Note: the PDK is modified. The flow below ran on IHP SG13G2 with a modified .lib file, in which the cells' delays, pin capacitances and power were randomly rescaled. The results are therefore not those of the original IHP SG13G2. The other PDK files (.lef, .gds, wire RC) are unchanged.

`src/rtl/float_mul_seq.sv`:
```
// Sequential IEEE-754 single-precision multiplier: responder on the nd/rfd/rdy handshake,
// one operation in flight, fixed 26-cycle latency from capture to rdy.
module float_mul_seq #(
  parameter int FRAC_W = 23,
  parameter int EXP_W  = 8
) (
  input  logic                     clk,
  input  logic                     rst_n,
  input  logic [EXP_W+FRAC_W:0]    a,
  input  logic [EXP_W+FRAC_W:0]    b,
  input  logic                     operation_nd,
  output logic                     operation_rfd,
  output logic [EXP_W+FRAC_W:0]    result,
  output logic                     rdy,
  output logic                     underflow,
  output logic                     overflow,
  output logic                     invalid_op,
  output logic [1:0]               o_dbg_state
);

  localparam int W    = EXP_W + FRAC_W + 1;
  localparam int MW   = FRAC_W + 1;
  localparam int PW   = 2 * MW;
  localparam int XW   = EXP_W + 2;
  localparam int BIAS = (1 << (EXP_W - 1)) - 1;
  localparam int EMAX = (1 << EXP_W) - 1;

  typedef enum logic [1:0] {S_IDLE, S_UNPACK, S_MUL, S_ROUND} state_t;

  // Handshake: operands are taken on an edge where operation_nd=1 and operation_rfd=1;
  // rfd is low for the whole operation, and rdy is a one-cycle pulse with rfd high again.
  state_t          r_state, w_next;
  logic [W-1:0]    r_a, r_b, r_result;
  logic            r_a_zero, r_a_inf, r_a_nan, r_b_zero, r_b_inf, r_b_nan;
  logic [XW-1:0]   r_exp;
  logic [PW-1:0]   r_mcand, r_acc;
  logic [MW-1:0]   r_mplier;
  logic [4:0]      r_cnt;
  logic            r_rdy, r_uf, r_of, r_inv;

  logic [EXP_W-1:0]  w_ea, w_eb;
  logic [FRAC_W-1:0] w_fa, w_fb;
  logic              w_sign, w_norm, w_guard, w_sticky, w_rup;
  logic [PW-2:0]     w_prod;
  logic [FRAC_W-1:0] w_frac;
  logic [FRAC_W:0]   w_frac_r;
  logic [XW-1:0]     w_exp_f;
  logic [W-1:0]      w_res;
  logic              w_uf, w_of, w_inv;

  always_ff @(posedge clk or negedge rst_n) begin
    if (!rst_n) r_state <= S_IDLE;
    else        r_state <= w_next;
  end

  always_comb begin
    w_next = r_state;
    unique case (r_state)
      S_IDLE:   if (operation_nd) w_next = S_UNPACK;
      S_UNPACK: w_next = S_MUL;
      S_MUL:    if (r_cnt == 5'(MW - 1)) w_next = S_ROUND;
      S_ROUND:  w_next = S_IDLE;
      default:  w_next = S_IDLE;
    endcase
  end

  assign w_ea   = r_a[W-2:FRAC_W];
  assign w_eb   = r_b[W-2:FRAC_W];
  assign w_fa   = r_a[FRAC_W-1:0];
  assign w_fb   = r_b[FRAC_W-1:0];
  assign w_sign = r_a[W-1] ^ r_b[W-1];

  // Normalise so the leading one sits at bit PW-1, then round to nearest even.
  assign w_norm   = r_acc[PW-1];
  assign w_prod   = w_norm ? r_acc[PW-2:0] : {r_acc[PW-3:0], 1'b0};
  assign w_frac   = w_prod[PW-2 -: FRAC_W];
  assign w_guard  = w_prod[PW-2-FRAC_W];
  assign w_sticky = |w_prod[PW-3-FRAC_W:0];
  assign w_rup    = w_guard & (w_sticky | w_frac[0]);
  assign w_frac_r = {1'b0, w_frac} + (FRAC_W+1)'(w_rup);
  assign w_exp_f  = r_exp + XW'(w_norm) + XW'(w_frac_r[FRAC_W]);

  always_comb begin
    w_res = {w_sign, w_exp_f[EXP_W-1:0], w_frac_r[FRAC_W-1:0]};
    w_uf  = 1'b0;
    w_of  = 1'b0;
    w_inv = 1'b0;
    if (r_a_nan || r_b_nan || (r_a_zero && r_b_inf) || (r_b_zero && r_a_inf)) begin
      w_res = {1'b0, {EXP_W{1'b1}}, 1'b1, {(FRAC_W-1){1'b0}}};
      w_inv = 1'b1;
    end else if (r_a_inf || r_b_inf) begin
      w_res = {w_sign, {EXP_W{1'b1}}, {FRAC_W{1'b0}}};
    end else if (r_a_zero || r_b_zero) begin
      w_res = {w_sign, {(W-1){1'b0}}};
    end else if ($signed(w_exp_f) >= $signed(XW'(EMAX))) begin
      w_res = {w_sign, {EXP_W{1'b1}}, {FRAC_W{1'b0}}};
      w_of  = 1'b1;
    end else if (w_exp_f[XW-1] || (w_exp_f == '0)) begin
      w_res = {w_sign, {(W-1){1'b0}}};
      w_uf  = 1'b1;
    end
  end

  always_ff @(posedge clk or negedge rst_n) begin
    if (!rst_n) begin
      r_a <= '0; r_b <= '0; r_result <= '0;
      r_a_zero <= 1'b0; r_a_inf <= 1'b0; r_a_nan <= 1'b0;
      r_b_zero <= 1'b0; r_b_inf <= 1'b0; r_b_nan <= 1'b0;
      r_exp <= '0; r_mcand <= '0; r_mplier <= '0; r_acc <= '0; r_cnt <= '0;
      r_rdy <= 1'b0; r_uf <= 1'b0; r_of <= 1'b0; r_inv <= 1'b0;
    end else begin
      r_rdy <= 1'b0;
      r_uf  <= 1'b0;
      r_of  <= 1'b0;
      r_inv <= 1'b0;
      unique case (r_state)
        S_IDLE: begin
          if (operation_nd) begin
            r_a <= a;
            r_b <= b;
          end
        end
        S_UNPACK: begin
          // Exponent field zero covers both true zero and denormals (flushed).
          r_a_zero <= (w_ea == '0);
          r_a_inf  <= (w_ea == '1) && (w_fa == '0);
          r_a_nan  <= (w_ea == '1) && (w_fa != '0);
          r_b_zero <= (w_eb == '0);
          r_b_inf  <= (w_eb == '1) && (w_fb == '0);
          r_b_nan  <= (w_eb == '1) && (w_fb != '0);
          r_exp    <= {2'b00, w_ea} + {2'b00, w_eb} - XW'(BIAS);
          r_mcand  <= (w_ea == '0) ? '0 : {{MW{1'b0}}, 1'b1, w_fa};
          r_mplier <= (w_eb == '0) ? '0 : {1'b1, w_fb};
          r_acc    <= '0;
          r_cnt    <= '0;
        end
        S_MUL: begin
          if (r_mplier[0]) r_acc <= r_acc + r_mcand;
          r_mcand  <= r_mcand << 1;
          r_mplier <= r_mplier >> 1;
          r_cnt    <= (r_cnt == 5'(MW - 1)) ? 5'd0 : r_cnt + 5'd1;
        end
        S_ROUND: begin
          r_result <= w_res;
          r_uf     <= w_uf;
          r_of     <= w_of;
          r_inv    <= w_inv;
          r_rdy    <= 1'b1;
        end
        default: ;
      endcase
    end
  end

  assign operation_rfd = (r_state == S_IDLE);
  assign result        = r_result;
  assign rdy           = r_rdy;
  assign underflow     = r_uf;
  assign overflow      = r_of;
  assign invalid_op    = r_inv;
  assign o_dbg_state   = r_state;

endmodule
```
`config.mk`:
```
export PLATFORM = ihp-sg13g2
export DESIGN_NAME = float_mul_seq
export DESIGN_NICKNAME = d
export VERILOG_FILES = /design/src/rtl/float_mul_seq.sv
export SDC_FILE = /design/constraint.sdc
export NUM_CORES = 1
export LEC_CHECK = 0
export CORE_MARGIN = 30
export CORE_UTILIZATION = 30
export DETAILED_ROUTE_END_ITERATION = 16
export DONT_BUFFER_PORTS = 1
export GPL_ROUTABILITY_DRIVEN = 0
export LIB_FILES = /design/modified/sg13g2_stdcell_typ_1p20V_25C.lib
export PLACE_DENSITY = 0.46
export SLEW_MARGIN = 20
export SYNTH_ARGS = -nofsm -noshare
export SYNTH_HDL_FRONTEND = slang
export SYNTH_SLANG_ARGS = --single-unit
```
`constraint.sdc`:
```
create_clock -name clk -period 3.49 [get_ports clk]
set_input_delay 0.698 -clock clk [delete_from_list [all_inputs] [get_ports clk]]
set_output_delay 0.698 -clock clk [all_outputs]
set_load 0.02 [all_outputs]
```
`ihp-sg13g2_excerpts/config.mk`:
```
# Some lines of ihp-sg13g2/config.mk
# A value set with ?= is a default, which the design's own settings replace.
export DONT_USE_CELLS += \
sg13g2_lgcp_1 \
sg13g2_sighold \
sg13g2_slgcp_1 \
sg13g2_dfrbp_2
export IO_PLACER_V ?= Metal2
export IO_PLACER_H ?= Metal3
export CORE_MARGIN ?= 17.5
export PLACE_DENSITY ?= 0.65
export MIN_ROUTING_LAYER    ?= Metal2
export MAX_ROUTING_LAYER    ?= Metal5
```
`ihp-sg13g2_excerpts/tech.lef`:
```
# Some lines of ihp-sg13g2/lef/sg13g2_tech.lef
LAYER Metal2
  TYPE ROUTING ;
  DIRECTION VERTICAL ;
  PITCH 0.48 ;
  WIDTH 0.20 ;
END Metal2
LAYER Metal3
  TYPE ROUTING ;
  DIRECTION HORIZONTAL ;
  PITCH 0.42 ;
  WIDTH 0.20 ;
END Metal3
LAYER Metal4
  TYPE ROUTING ;
  DIRECTION VERTICAL ;
  PITCH 0.48 ;
  WIDTH 0.20 ;
END Metal4
LAYER Metal5
  TYPE ROUTING ;
  DIRECTION HORIZONTAL ;
  PITCH 0.42 ;
  WIDTH 0.20 ;
END Metal5
# Some lines of ihp-sg13g2/lef/sg13g2_stdcell.lef
SITE CoreSite
  CLASS CORE ;
  SIZE 0.48 BY 3.78 ;
END CoreSite
```
`ihp-sg13g2_excerpts/setRC.tcl`:
```
# Some lines of ihp-sg13g2/setRC.tcl
# Resistance in kohm and capacitance in pF, per um of wire. Final timing uses extracted values instead.
set_layer_rc -layer Metal2 -resistance 2.53519E-03 -capacitance 1.69121E-04
set_layer_rc -layer Metal3 -resistance 1.54329E-03 -capacitance 1.82832E-04
set_layer_rc -layer Metal4 -resistance 6.31424E-04 -capacitance 1.66454E-04
set_layer_rc -layer Metal5 -resistance 6.84051E-04 -capacitance 8.57431E-05
set_wire_rc -signal -resistance 2.07259E-03 -capacitance 1.73072E-04
set_wire_rc -clock -resistance 2.48603E-03 -capacitance 1.44812E-04
```
`ihp-sg13g2_excerpts/modified/cells.lib`:
```
/* modified .lib: these are not the original PDK's values */
/* An excerpt, not the whole library; the values are the modified ones that the flow read. It holds,
   for a selection of cell families, the type with the most total area after synthesis of the first
   run. Some cells of the worst setup path after layout of the first run are included. Delay tables
   are given for some arcs of that path, cut to the rows and columns near its slews and loads. Where
   several tables fit an arc's edges, the slowest sets its delay; tables that set no delay on this
   path are left out. Further tables are examples, with their first few index points only.
   Everything else is left out. */
/* /design/modified/sg13g2_stdcell_typ_1p20V_25C.lib (modified) */
library (sg13g2_stdcell_typ_1p20V_25C) {
  delay_model : table_lookup;
  capacitive_load_unit (1,pf);
  leakage_power_unit : "1pW";
  time_unit : "1ns";
  voltage_unit : "1V";
  nom_voltage : 1.2;
  power_lut_template (POWER_7x7ds1) {
    variable_1 : input_transition_time;
    variable_2 : total_output_net_capacitance;
  }
  lu_table_template (TIMING_DELAY_7x7ds1) {
    variable_1 : input_net_transition;
    variable_2 : total_output_net_capacitance;
  }
  power_lut_template (passive_POWER_7x1ds1) {
    variable_1 : input_transition_time;
  }
  cell (sg13g2_a21o_2) {
    area : 14.5152;
    pin (X) {
      direction : "output";
      function : "((A1*A2)+B1)";
      max_capacitance : 0.6;
      timing () {
        related_pin : "A1";
        timing_sense : positive_unate;
        timing_type : combinational;
        when : "!B1";
        cell_rise (TIMING_DELAY_7x7ds1) {
          index_1 ("0.0186, 0.0966");
          index_2 ("0.001, 0.0468");
          values ( \
            "0.0881005, 0.167017", \
            "0.126491, 0.206008" \
          );
        }
      }
    }
    pin (A1) {
      direction : "input";
      capacitance : 0.00376835;
    }
    pin (A2) {
      direction : "input";
      capacitance : 0.00376009;
    }
    pin (B1) {
      direction : "input";
      capacitance : 0.00357309;
    }
  }
  cell (sg13g2_a21oi_1) {
    area : 9.072;
    cell_leakage_power : 159.123;
    pin (Y) {
      direction : "output";
      function : "!((A1*A2)+B1)";
      max_capacitance : 0.3;
    }
    pin (A1) {
      direction : "input";
      capacitance : 0.0039181;
    }
    pin (A2) {
      direction : "input";
      capacitance : 0.00396434;
    }
    pin (B1) {
      direction : "input";
      capacitance : 0.00374178;
    }
  }
  cell (sg13g2_and2_1) {
    area : 9.072;
    cell_leakage_power : 308.246;
    pin (X) {
      direction : "output";
      function : "(A*B)";
      max_capacitance : 0.3;
      timing () {
        related_pin : "B";
        timing_sense : positive_unate;
        timing_type : combinational;
        cell_rise (TIMING_DELAY_7x7ds1) {
          index_1 ("0.0186, 0.0966");
          index_2 ("0.001, 0.0234");
          values ( \
            "0.0708644, 0.139707", \
            "0.101782, 0.171414" \
          );
        }
      }
    }
    pin (A) {
      direction : "input";
      capacitance : 0.00266969;
    }
    pin (B) {
      direction : "input";
      capacitance : 0.00266293;
    }
  }
  cell (sg13g2_buf_1) {
    area : 7.2576;
    cell_leakage_power : 132.38;
    pin (X) {
      direction : "output";
      function : "A";
      max_capacitance : 0.3;
      timing () {
        related_pin : "A";
        timing_sense : positive_unate;
        timing_type : combinational;
        cell_fall (TIMING_DELAY_7x7ds1) {
          index_1 ("0.0186, 0.0966, 0.174");
          index_2 ("0.0234, 0.039, 0.0648");
          values ( \
            "0.0776815, 0.102797, 0.144121", \
            "0.102338, 0.127501, 0.168858", \
            "0.117694, 0.142936, 0.184403" \
          );
        }
      }
    }
    pin (A) {
      direction : "input";
      capacitance : 0.00210495;
    }
  }
  cell (sg13g2_dfrbpq_1) {
    area : 48.9888;
    cell_leakage_power : 1031.24;
    pin (Q) {
      direction : "output";
      function : "IQ";
      max_capacitance : 0.3;
      timing () {
        related_pin : "CLK";
        timing_sense : non_unate;
        timing_type : rising_edge;
        cell_rise (TIMING_DELAY_7x7ds1) {
          index_1 ("0.0186, 0.0966");
          index_2 ("0.0234, 0.039, 0.0648");
          values ( \
            "0.168383, 0.201303, 0.255924", \
            "0.197374, 0.230382, 0.284731" \
          );
        }
      }
    }
    pin (CLK) {
      direction : "input";
      capacitance : 0.00371137;
      internal_power () {
        rise_power (passive_POWER_7x1ds1) {
          index_1 ("0.0186, 0.0966");
          values ( \
            "0.00872697, 0.0084218" \
          );
        }
      }
    }
    pin (D) {
      direction : "input";
      capacitance : 0.00190229;
    }
    pin (RESET_B) {
      direction : "input";
      capacitance : 0.00681612;
    }
    ff (IQ,IQN) {
      clear : "RESET_B'";
      clocked_on : "CLK";
      next_state : "D";
    }
  }
  cell (sg13g2_inv_1) {
    area : 5.4432;
    cell_leakage_power : 132.937;
    pin (Y) {
      direction : "output";
      function : "!(A)";
      max_capacitance : 0.3;
      timing () {
        related_pin : "A";
        timing_sense : negative_unate;
        timing_type : combinational;
        cell_rise (TIMING_DELAY_7x7ds1) {
          index_1 ("0.0186, 0.0966, 0.174");
          index_2 ("0.001, 0.0234");
          values ( \
            "0.0213873, 0.0882928", \
            "0.0414267, 0.132474", \
            "0.0514377, 0.167471" \
          );
        }
      }
    }
    pin (A) {
      direction : "input";
      capacitance : 0.00272408;
    }
  }
  cell (sg13g2_mux2_1) {
    area : 18.144;
    cell_leakage_power : 339.948;
    pin (X) {
      direction : "output";
      function : "(!S*A0)+(S*A1)";
      max_capacitance : 0.3;
      timing () {
        related_pin : "A0";
        timing_sense : positive_unate;
        timing_type : combinational;
        cell_rise (TIMING_DELAY_7x7ds1) {
          index_1 ("0.0186, 0.0966");
          index_2 ("0.001, 0.0234, 0.039");
          values ( \
            "0.0536561, 0.101618, 0.131766", \
            "0.0777754, 0.125964, 0.156177" \
          );
        }
      }
      internal_power () {
        related_pin : "S";
        rise_power (POWER_7x7ds1) {
          index_1 ("0.0186, 0.0966, 0.174");
          index_2 ("0.001, 0.0234");
          values ( \
            "0.0108921, 0.0113488", \
            "0.0107825, 0.0112161", \
            "0.0107451, 0.0110937" \
          );
        }
      }
    }
    pin (A0) {
      direction : "input";
      capacitance : 0.00269713;
    }
    pin (A1) {
      direction : "input";
      capacitance : 0.00279807;
    }
    pin (S) {
      direction : "input";
      capacitance : 0.0048988;
    }
  }
  cell (sg13g2_nand2_1) {
    area : 7.2576;
    cell_leakage_power : 120.243;
    pin (Y) {
      direction : "output";
      function : "!(A*B)";
      max_capacitance : 0.3;
    }
    pin (A) {
      direction : "input";
      capacitance : 0.00297251;
    }
    pin (B) {
      direction : "input";
      capacitance : 0.00306746;
    }
  }
  cell (sg13g2_nand2_2) {
    area : 10.8864;
    pin (Y) {
      direction : "output";
      function : "!(A*B)";
      max_capacitance : 0.6;
      timing () {
        related_pin : "B";
        timing_sense : negative_unate;
        timing_type : combinational;
        cell_fall (TIMING_DELAY_7x7ds1) {
          index_1 ("0.0966, 0.174, 0.3294");
          index_2 ("0.001, 0.0468");
          values ( \
            "0.0665324, 0.197377", \
            "0.0820425, 0.233975", \
            "0.101428, 0.294061" \
          );
        }
      }
    }
    pin (A) {
      direction : "input";
      capacitance : 0.00575937;
    }
    pin (B) {
      direction : "input";
      capacitance : 0.00588452;
    }
  }
  cell (sg13g2_nor2_1) {
    area : 7.2576;
    cell_leakage_power : 151.75;
    pin (Y) {
      direction : "output";
      function : "!(A+B)";
      max_capacitance : 0.3;
    }
    pin (A) {
      direction : "input";
      capacitance : 0.00398329;
    }
    pin (B) {
      direction : "input";
      capacitance : 0.00382397;
    }
  }
  cell (sg13g2_nor3_2) {
    area : 16.3296;
    pin (Y) {
      direction : "output";
      function : "!(A+B+C)";
      max_capacitance : 0.6;
      timing () {
        related_pin : "C";
        timing_sense : negative_unate;
        timing_type : combinational;
        cell_rise (TIMING_DELAY_7x7ds1) {
          index_1 ("0.0186, 0.0966");
          index_2 ("0.001, 0.0468");
          values ( \
            "0.0351864, 0.19268", \
            "0.0528408, 0.214958" \
          );
        }
      }
    }
    pin (A) {
      direction : "input";
      capacitance : 0.00754519;
    }
    pin (B) {
      direction : "input";
      capacitance : 0.00753486;
    }
    pin (C) {
      direction : "input";
      capacitance : 0.00729912;
    }
  }
  cell (sg13g2_o21ai_1) {
    area : 9.072;
    cell_leakage_power : 181.095;
    pin (Y) {
      direction : "output";
      function : "!((A1+A2)*B1)";
      max_capacitance : 0.3;
      timing () {
        related_pin : "A1";
        timing_sense : negative_unate;
        timing_type : combinational;
        cell_rise (TIMING_DELAY_7x7ds1) {
          index_1 ("0.0186, 0.0966");
          index_2 ("0.001, 0.0234");
          values ( \
            "0.0461206, 0.154303", \
            "0.0657903, 0.176662" \
          );
        }
      }
      internal_power () {
        related_pin : "B1";
        rise_power (POWER_7x7ds1) {
          index_1 ("0.0186, 0.0966");
          index_2 ("0.001, 0.0234");
          values ( \
            "0.00132913, 0.00173218", \
            "0.00120876, 0.00154695" \
          );
        }
      }
    }
    pin (A1) {
      direction : "input";
      capacitance : 0.00364127;
    }
    pin (A2) {
      direction : "input";
      capacitance : 0.00360785;
    }
    pin (B1) {
      direction : "input";
      capacitance : 0.0034664;
    }
  }
  cell (sg13g2_or2_1) {
    area : 9.072;
    cell_leakage_power : 158.555;
    pin (X) {
      direction : "output";
      function : "(A+B)";
      max_capacitance : 0.3;
    }
    pin (A) {
      direction : "input";
      capacitance : 0.00278969;
    }
    pin (B) {
      direction : "input";
      capacitance : 0.00259575;
    }
  }
  cell (sg13g2_or3_1) {
    area : 12.7008;
    pin (X) {
      direction : "output";
      function : "(A+B+C)";
      max_capacitance : 0.3;
      timing () {
        related_pin : "C";
        timing_sense : positive_unate;
        timing_type : combinational;
        cell_fall (TIMING_DELAY_7x7ds1) {
          index_1 ("0.0186, 0.0966, 0.174");
          index_2 ("0.039, 0.0648");
          values ( \
            "0.171584, 0.216337", \
            "0.193634, 0.238685", \
            "0.212511, 0.257727" \
          );
        }
      }
    }
    pin (A) {
      direction : "input";
      capacitance : 0.00293148;
    }
    pin (B) {
      direction : "input";
      capacitance : 0.00285622;
    }
    pin (C) {
      direction : "input";
      capacitance : 0.00271548;
    }
  }
  cell (sg13g2_xnor2_1) {
    area : 14.5152;
    cell_leakage_power : 434.33;
    pin (Y) {
      direction : "output";
      function : "!(A^B)";
      max_capacitance : 0.3;
      timing () {
        related_pin : "B";
        timing_sense : non_unate;
        timing_type : combinational;
        cell_rise (TIMING_DELAY_7x7ds1) {
          index_1 ("0.0186, 0.0966");
          index_2 ("0.001, 0.0234");
          values ( \
            "0.0410118, 0.156783", \
            "0.065632, 0.188114" \
          );
        }
      }
    }
    pin (A) {
      direction : "input";
      capacitance : 0.00562179;
    }
    pin (B) {
      direction : "input";
      capacitance : 0.00508831;
    }
  }
}
```
(results with the modified .lib)
**Cells and area after synthesis of the first run, for the excerpt's cell types**

Cells by type:

| cell type | number | total area (µm²) |
|---|---|---|
| dfrbpq_1 | 243 | 11,904.3 |
| o21ai_1 | 266 | 2,413.2 |
| mux2_1 | 101 | 1,832.5 |
| nand2_1 | 207 | 1,502.3 |
| buf_1 | 184 | 1,335.4 |
| a21oi_1 | 122 | 1,106.8 |
| xnor2_1 | 67 | 972.5 |
| nor2_1 | 119 | 863.7 |
| inv_1 | 132 | 718.5 |
| and2_1 | 28 | 254.0 |
| or2_1 | 14 | 127.0 |
| or3_1 | 10 | 127.0 |
| nor3_2 | 5 | 81.6 |
| a21o_2 | 1 | 14.5 |
| nand2_2 | 1 | 10.9 |
| types not in the excerpt (26) | 462 | 5,352.7 |
| all cells | 1,962 | 28,616.9 |

**Slew, load and delay along the final worst setup path of the first run**

Loads are pin plus wire capacitance. Wire resistance can move a delay away from a plain table lookup.

- Kind: reg2reg
- Clock arrival at the launching flip-flop: 0.1844 ns

Arc by arc:

| cell type | arc | transitions | wire delay to the input (ns) | input slew (ns) | output load (pF) | arc delay (ns) | arrival at the output (ns) |
|---|---|---|---|---|---|---|---|
| dfrbpq_1 | CLK->Q | rise->rise | 0.0000 | 0.0180 | 0.0420 | 0.2066 | 0.3910 |
| buf_1 | A->X | rise->rise | 0.0014 | 0.1331 | 0.0290 | 0.1258 | 0.5183 |
| a21o_2 | A1->X | rise->rise | 0.0003 | 0.0896 | 0.0104 | 0.1392 | 0.6578 |
| nand4_1 | D->Y | rise->fall | 0.0001 | 0.0402 | 0.0053 | 0.1447 | 0.8026 |
| nand2b_2 | A_N->Y | fall->fall | 0.0000 | 0.1186 | 0.0179 | 0.1952 | 0.9978 |
| nor3_2 | C->Y | fall->rise | 0.0002 | 0.0830 | 0.0314 | 0.1563 | 1.1544 |
| and4_2 | D->X | rise->rise | 0.0008 | 0.1800 | 0.0146 | 0.2494 | 1.4045 |
| and3_1 | B->X | rise->rise | 0.0002 | 0.0632 | 0.0240 | 0.1940 | 1.5986 |
| nand2_2 | B->Y | rise->fall | 0.0007 | 0.1091 | 0.0135 | 0.1056 | 1.7050 |
| a21oi_2 | A2->Y | fall->rise | 0.0001 | 0.0713 | 0.0103 | 0.0998 | 1.8050 |
| and2_1 | B->X | rise->rise | 0.0001 | 0.0764 | 0.0152 | 0.1378 | 1.9428 |
| nor2b_2 | B_N->Y | rise->rise | 0.0001 | 0.0734 | 0.0228 | 0.1289 | 2.0718 |
| nor2b_2 | B_N->Y | rise->rise | 0.0001 | 0.0897 | 0.0105 | 0.1074 | 2.1793 |
| and2_2 | B->X | rise->rise | 0.0001 | 0.0672 | 0.0258 | 0.1496 | 2.3290 |
| xnor2_1 | B->Y | rise->rise | 0.0002 | 0.0691 | 0.0127 | 0.1198 | 2.4490 |
| nand3_1 | A->Y | rise->fall | 0.0001 | 0.1170 | 0.0077 | 0.1386 | 2.5877 |
| or3_1 | C->X | fall->fall | 0.0001 | 0.1224 | 0.0436 | 0.2068 | 2.7945 |
| buf_1 | A->X | fall->fall | 0.0024 | 0.1143 | 0.0304 | 0.1170 | 2.9139 |
| buf_1 | A->X | fall->fall | 0.0003 | 0.0723 | 0.0383 | 0.1183 | 3.0325 |
| o21ai_1 | A1->Y | fall->rise | 0.0006 | 0.0892 | 0.0033 | 0.0752 | 3.1082 |

- Arrival: 3.1083 ns
- Required time: 3.5754 ns
- Slack: 0.4672 ns

(results with the modified .lib)
==> flow_metrics.py, run 1 <==
metrics = {
    "pwr": {
        "power_density_mw_per_mm2": 379,
        "ir_drop_uv": 5290,
        "power_w": 0.0112,
        "leakage_nw": 6760,
    },
    "detailed_routing": {
        "drtIter0Drc": 560,
        "routedWlPerCell_um": 30.2,
        "first_pass_iters": 4,
        "wl_metal2_um": 28800,
        "routed.top_layer": "Metal5",
        "viasPerCell": 6.57,
        "dr_wl_metal3_um": 28500,
        "remaining_drc_errors": 0,
        "drt-total-wl_um": 58000,
        "antenna_left": 0,
        "vias": 12600,
        "wl_metal4_um": 719,
    },
    "floorplan": {
        "die_h_um": 369,
        "core.rowCount": 81,
        "n_tap_cell": 0,
        "core-area_mm2": 0.0944,
        "die_area_mm2": 0.136,
        "design.portCount": 106,
        "die_x_um": 369,
        "initial_utilization": 0.303,
    },
    "synth": {
        "yosysSeqAreaShare": 0.416,
        "yosysMostFrequentCell": "o21ai_1",
        "synth_top_cell_by_area": "dfrbpq_1",
        "yosysWarnings": 1,
        "synthCells": 1962,
        "synth_top_area_share": 0.416,
        "synthTopCellsByCount": "o21ai_1 (266), dfrbpq_1 (243), nand2_1 (207)",
        "ys_types": 41,
        "synth_area_mm2": 0.0286,
        "synth.avg_cell_area_um2": 14.6,
        "yosys_most_used_dff": "dfrbpq_1",
        "synth_nets": 2029,
        "ys_ff_latch": 243,
        "synth.area.top_cells": "dfrbpq_1 (42%), o21ai_1 (8.4%), mux2_1 (6.4%), nand2_1 (5.2%), buf_1 (4.7%)",
    },
    "run": {
        "cap_violations": 0,
    },
    "place": {
        "placed_cell_area_mm2": 0.0277,
        "pre_cts_ws_ns": 0.474,
        "port-buffer-count": 0,
        "hpwl_um": 43400,
    },
    "setup_path": {
        "crit_fanout": 8,
        "cp-end-kind": "register",
        "worstPathArrival_ns": 3.11,
        "path_class": "reg -> reg",
        "required_ns": 3.58,
        "startpoint": "r_acc[47]$_DFFE_PN0P_",
        "rr_endpoint": "result[1]$_DFFE_PN0P_",
        "rrSetupSlack_ns": 0.47,
        "ff2ff_path_depth": 19,
        "worst_setup_path_start_kind": "register",
        "r2r_start": "r_acc[47]$_DFFE_PN0P_",
        "cp-endpoint": "result[1]$_DFFE_PN0P_",
    },
    "layout": {
        "final_net_count": 1986,
        "diodes": 0,
        "drive_above_1_share": 0.0328,
        "finalInstanceArea_mm2": 0.0296,
        "syn_to_final_growth_pct": 3.33,
    },
    "clock_network": {
        "cts_setup_buffers": 0,
        "cts_tree": "built",
        "htreeDepth": 3,
        "cts.path.max_buffers": 3,
        "clock_latency_ns": 0.19,
        "cts_made_buffers": 40,
        "clock-sinks": 243,
        "cts_hold_buf": 0,
        "clk_pin_slew_ns": 0.02,
        "cts_resized": 0,
        "cts-root-buf": "buf_16",
    },
    "timing": {
        "setup_viol": 0,
        "max_clock_freq_mhz": 331,
        "hold_viol_final": 0,
        "fin_crit_ns": 3.02,
        "rsz0062_at_grt": "no",
        "clock_skew_ns": 0.00572,
        "fin_crit_sh": 0.866,
        "maxSlewHeadroom": 0.676,
        "worst_slew_pin_slew_ns": 0.813,
        "setup_tns_ns": 0,
        "drv_fanout": 1,
        "fin_ws_ns": 0.467,
        "slew_violations": 0,
    },
    "global_route": {
        "grt_pass1_wl_um": 89300,
        "grt_pass1_vias": 13000,
        "grt_max_degree": 244,
        "grt-ovfl-total": 0,
        "grt_usage": 0.0549,
        "antenna_found_initial": 0,
    },
    "run_status": {
        "violations": "max-fanout violations",
        "run_status": "complete, but fails checks",
    },
    "min_path": {
        "hold_class": "reg -> reg",
    },
}
layout by cell type (no fill, tap or decap), types with 2 or more instances in the layout:
cell type / instances
nor3_2: 5
nand2_1: 207
buf_16: 41
o21ai_1: 266
or3_1: 10
nand2b_2: 2
and3_1: 8
dfrbpq_1: 243
or4_1: 3
nor2_1: 119
nand3b_1: 3
or2_1: 14
nor3_1: 58
nor2b_1: 37
nand3_1: 40
a21oi_2: 2
nor2b_2: 3
nand4_1: 17
inv_2: 2
inv_4: 2
and2_1: 28
a22oi_1: 42
inv_1: 132
xor2_1: 46
nor4_1: 30
a21o_1: 50
xnor2_1: 67
mux2_1: 101
nand2b_1: 16
a21oi_1: 122
a221oi_1: 39
and4_1: 2
buf_1: 155
state kept, by name, summed over array words and instances, names as in the netlist:
register,flops
invalid_op,1
o_dbg_state,2
overflow,1
r_a,32
r_a_inf,1
r_a_nan,1
r_a_zero,1
r_acc,48
r_b,32
r_b_inf,1
r_b_nan,1
r_b_zero,1
r_cnt,5
r_exp,10
r_mcand,48
r_mplier,24
rdy,1
result,32
underflow,1
power by group:
group / internal (W) / total (W) / switching (W)
Combinational: 0.00149 / 0.00359 / 0.00210
Sequential: 0.00404 / 0.00483 / 0.000786
Clock: 0.00179 / 0.00278 / 0.000984
Total: 0.00733 / 0.0112 / 0.00387
final cells by class:
type | count | area [um2]
clock buffer | 41 | 1860
clock inverter | 1 | 18.1
fill | 6243 | 64800
inverter | 136 | 755
multi-input combinational | 1342 | 13900
sequential | 243 | 11900
timing repair buffer | 156 | 1150
worst max-delay path: stages (launching register included):
cell	delay, ns
dfrbpq_1	0.21
buf_1	0.13
a21o_2	0.14
nand4_1	0.14
nand2b_2	0.20
nor3_2	0.16
and4_2	0.25
and3_1	0.19
nand2_2	0.11
a21oi_2	0.10
and2_1	0.14
nor2b_2	0.13
nor2b_2	0.11
and2_2	0.15
xnor2_1	0.12
nand3_1	0.14
or3_1	0.21
buf_1	0.12
buf_1	0.12
o21ai_1	0.08
per-layer routing:
metal	global-route usage	vias up
Metal1	-	6721
Metal2	0.121	5746
Metal4	0.000245	5
Metal5	0	-
Metal3	0.100	134
kinds of logic (layout without fill, tap and decap cells):
kind of cell,after synthesis,after routing,synth area share
simple gates,605,605,0.180
xor+xnor,113,113,0.0573
flops,243,243,0.416
compound gates,522,522,0.182
buf+inv,377,334,0.0988
mux,102,102,0.0654
through the flow:
| stage | instances | hold WS, ns | util |
|---|---|---|---|
| global route | 1919 | 0.247 | 0.313 |
| CTS | 1918 | 0.235 | 0.313 |
| finish | 1919 | 0.235 | 0.313 |
| detailed placement | 1876 | 0.231 | 0.293 |
| floorplan | 1962 | 0.219 | - |
| global placement | 1876 | 0.230 | 0.293 |
how the worst min path moves through the flow:
stage | cells past startpoint | from | slack, ns | endpoint
after CTS | 1 | r_b[31]$_DFFE_PN0P_ | 0.24 | r_b[31]$_DFFE_PN0P_
final | 1 | r_b[31]$_DFFE_PN0P_ | 0.23 | r_b[31]$_DFFE_PN0P_
after floorplan | 2 | r_a_nan$_DFFE_PN0P_ | 0.22 | r_a_nan$_DFFE_PN0P_
after global placement | 2 | r_b_nan$_DFFE_PN0P_ | 0.23 | r_b_nan$_DFFE_PN0P_
after detailed placement | 1 | r_b[31]$_DFFE_PN0P_ | 0.23 | r_b[31]$_DFFE_PN0P_
after global routing | 1 | r_a[31]$_DFFE_PN0P_ | 0.25 | r_a[31]$_DFFE_PN0P_
(Power assumes the default switching activity.)
==> run 2, diff against run 1 <==
- BUFFER_PORTS_ARGS: unset -> -buffer_cell sg13g2_buf_2
- DONT_BUFFER_PORTS: 1 -> unset
- PLACE_DENSITY: 0.46 -> 0.47
- SKIP_CTS_REPAIR_TIMING: unset -> 1
(results with the modified .lib)
==> flow_metrics.py, run 2 (synthesis results as in run 1) <==
metrics = {
    "run_status": {
        "run_status": "finished, final reports clean",
    },
    "pwr": {
        "power_density_mw_per_mm2": 367,
        "leakage_nw": 6600,
        "ir_drop_uv": 7300,
    },
    "floorplan": {
        "die_h_um": 369,
        "die_area_mm2": 0.136,
        "initial_utilization": 0.303,
        "core.rowCount": 81,
        "die_x_um": 369,
        "design.portCount": 106,
        "core-area_mm2": 0.0944,
        "n_tap_cell": 0,
    },
    "clock_network": {
        "clock-sinks": 243,
        "cts_tree": "built",
        "clock_latency_ns": 0.18,
        "cts-root-buf": "buf_16",
        "cts.path.max_buffers": 3,
        "clk_pin_slew_ns": 0.02,
        "cts_made_buffers": 40,
        "htreeDepth": 3,
    },
    "timing": {
        "hold_viol_final": 0,
        "clock_skew_ns": 0.00586,
        "worst_slew_pin_slew_ns": 0.543,
        "rsz0062_at_grt": "no",
        "setup_viol": 0,
        "slew_violations": 0,
        "max_clock_freq_mhz": 340,
        "setup_tns_ns": 0,
        "fin_crit_ns": 2.94,
        "fin_crit_sh": 0.843,
        "fin_ws_ns": 0.549,
        "drv_fanout": 0,
        "maxSlewHeadroom": 0.784,
    },
    "run": {
        "cap_violations": 0,
    },
    "setup_path": {
        "worstPathArrival_ns": 3.03,
        "path_cells": "buf_2 -> buf_1 -> mux2_1 -> nand4_1 -> nor3_2 -> and4_2 -> and3_1 -> nand2_2 -> a21oi_2 -> and2_1 -> nor2b_2 -> nor2b_2 -> and2_2 -> xnor2_1 -> nand3_1 -> or3_1 -> buf_2 -> buf_1 -> o21ai_1",
        "ff2ff_path_depth": 19,
        "crit_buf_inv": 4,
        "cp-end-kind": "register",
        "r2r_start": "r_acc[47]$_DFFE_PN0P_",
        "crit_fanout": 8,
        "critPathTopFamily": "simple AND/OR/NAND/NOR gates",
        "max_stage_delay_ns": 0.25,
        "path_class": "reg -> reg",
        "rrSetupSlack_ns": 0.55,
        "rr_endpoint": "result[3]$_DFFE_PN0P_",
        "critical_path.slowest_cell": "and4_2",
        "worst_setup_path_start_kind": "register",
        "required_ns": 3.58,
    },
    "detailed_routing": {
        "viasPerCell": 6.42,
        "antenna_left": 0,
        "first_pass_iters": 4,
        "routedWlPerCell_um": 28.8,
        "drtIter0Drc": 549,
        "vias": 13200,
        "remaining_drc_errors": 0,
        "drt-total-wl_um": 59300,
    },
    "min_path": {
        "worstHoldStart": "result[15]$_DFFE_PN0P_",
        "holdPathEnd": "result[15]$_DFFE_PN0P_",
        "min_delay_path_depth": 2,
        "hold_class": "reg -> reg",
    },
    "layout": {
        "diodes": 0,
        "syn_to_final_growth_pct": 7.54,
        "final_common_cell": "o21ai_1",
        "reg_top3": "r_acc: 48 flops, r_mcand: 48 flops",
        "post-route-util": 0.326,
        "multi_input_area_mm2": 0.0139,
        "regArea_mm2": 0.0119,
        "fillers": 6318,
        "final_net_count": 2127,
        "final_cell_mix": "o21ai_1 (266), dfrbpq_1 (243), nand2_1 (207), buf_1 (189), inv_1 (132)",
        "drive_above_1_share": 0.0825,
    },
    "global_route": {
        "grt_max_degree": 9,
        "grt_pass1_vias": 13900,
        "grt_pass1_wl_um": 92100,
        "grt-ovfl-total": 0,
        "grt_usage": 0.0561,
        "antenna_found_initial": 0,
    },
    "place": {
        "pre_cts_ws_ns": 0.532,
        "port-buffer-count": 105,
        "hpwl_um": 46700,
    },
}
[run 2: how the worst max path moves through the flow]
stage,startpoint,slack (ns),end,cells past startpoint
after floorplan,r_acc[27]$_DFFE_PN0P_,1.02,result[5]$_DFFE_PN0P_,24
after global placement,r_acc[47]$_DFFE_PN0P_,0.60,result[4]$_DFFE_PN0P_,19
after detailed placement,r_acc[47]$_DFFE_PN0P_,0.53,result[9]$_DFFE_PN0P_,19
after CTS,r_acc[47]$_DFFE_PN0P_,0.52,result[9]$_DFFE_PN0P_,19
after global routing,r_acc[47]$_DFFE_PN0P_,0.27,result[3]$_DFFE_PN0P_,19
final,r_acc[47]$_DFFE_PN0P_,0.55,result[3]$_DFFE_PN0P_,19
[run 2: power breakdown]
group          total [W]  internal [W]  switching, W
logic            0.00375       0.00157       0.00218
clock network    0.00277       0.00179      0.000970
registers        0.00478       0.00404      0.000736
total             0.0113       0.00740       0.00389
[run 2: worst reg2reg max path: cells and delay by family, from the launching register on]
kind | cells | stage delay, ns
simple gates | 11 | 1.80
buf+inv | 4 | 0.47
flops | 1 | 0.19
compound gates | 2 | 0.18
xor+xnor | 1 | 0.12
mux | 1 | 0.09
[run 2: final cells by class]
cell class / instances / area share
Clock buffer: 41 / 0.0604
Clock inverter: 1 / 0.000590
Inverter: 136 / 0.0245
Multi-Input combinational cell: 1342 / 0.451
Sequential cell: 243 / 0.387
Timing Repair Buffer: 297 / 0.0764
[run 2: routing by layer]
metal | track usage | vias to the layer above | wire (um)
Metal1 | - | 6996 | -
Metal2 | 0.124 | 6049 | 29400
Metal3 | 0.102 | 177 | 28900
Metal4 | 0.000123 | 2 | 993
Metal5 | 0 | - | 25
[run 2: through the flow]
step	area, um2	instances	total power (W)	hold slack [ns]
after floorplan	28600	1962	0.00768	0.219
after global placement	28900	2018	0.00854	0.219
after detailed placement	28900	2018	0.00859	0.220
after CTS	30800	2060	0.0114	0.225
after global routing	30800	2060	0.0120	0.238
final	30800	2060	0.0113	0.221
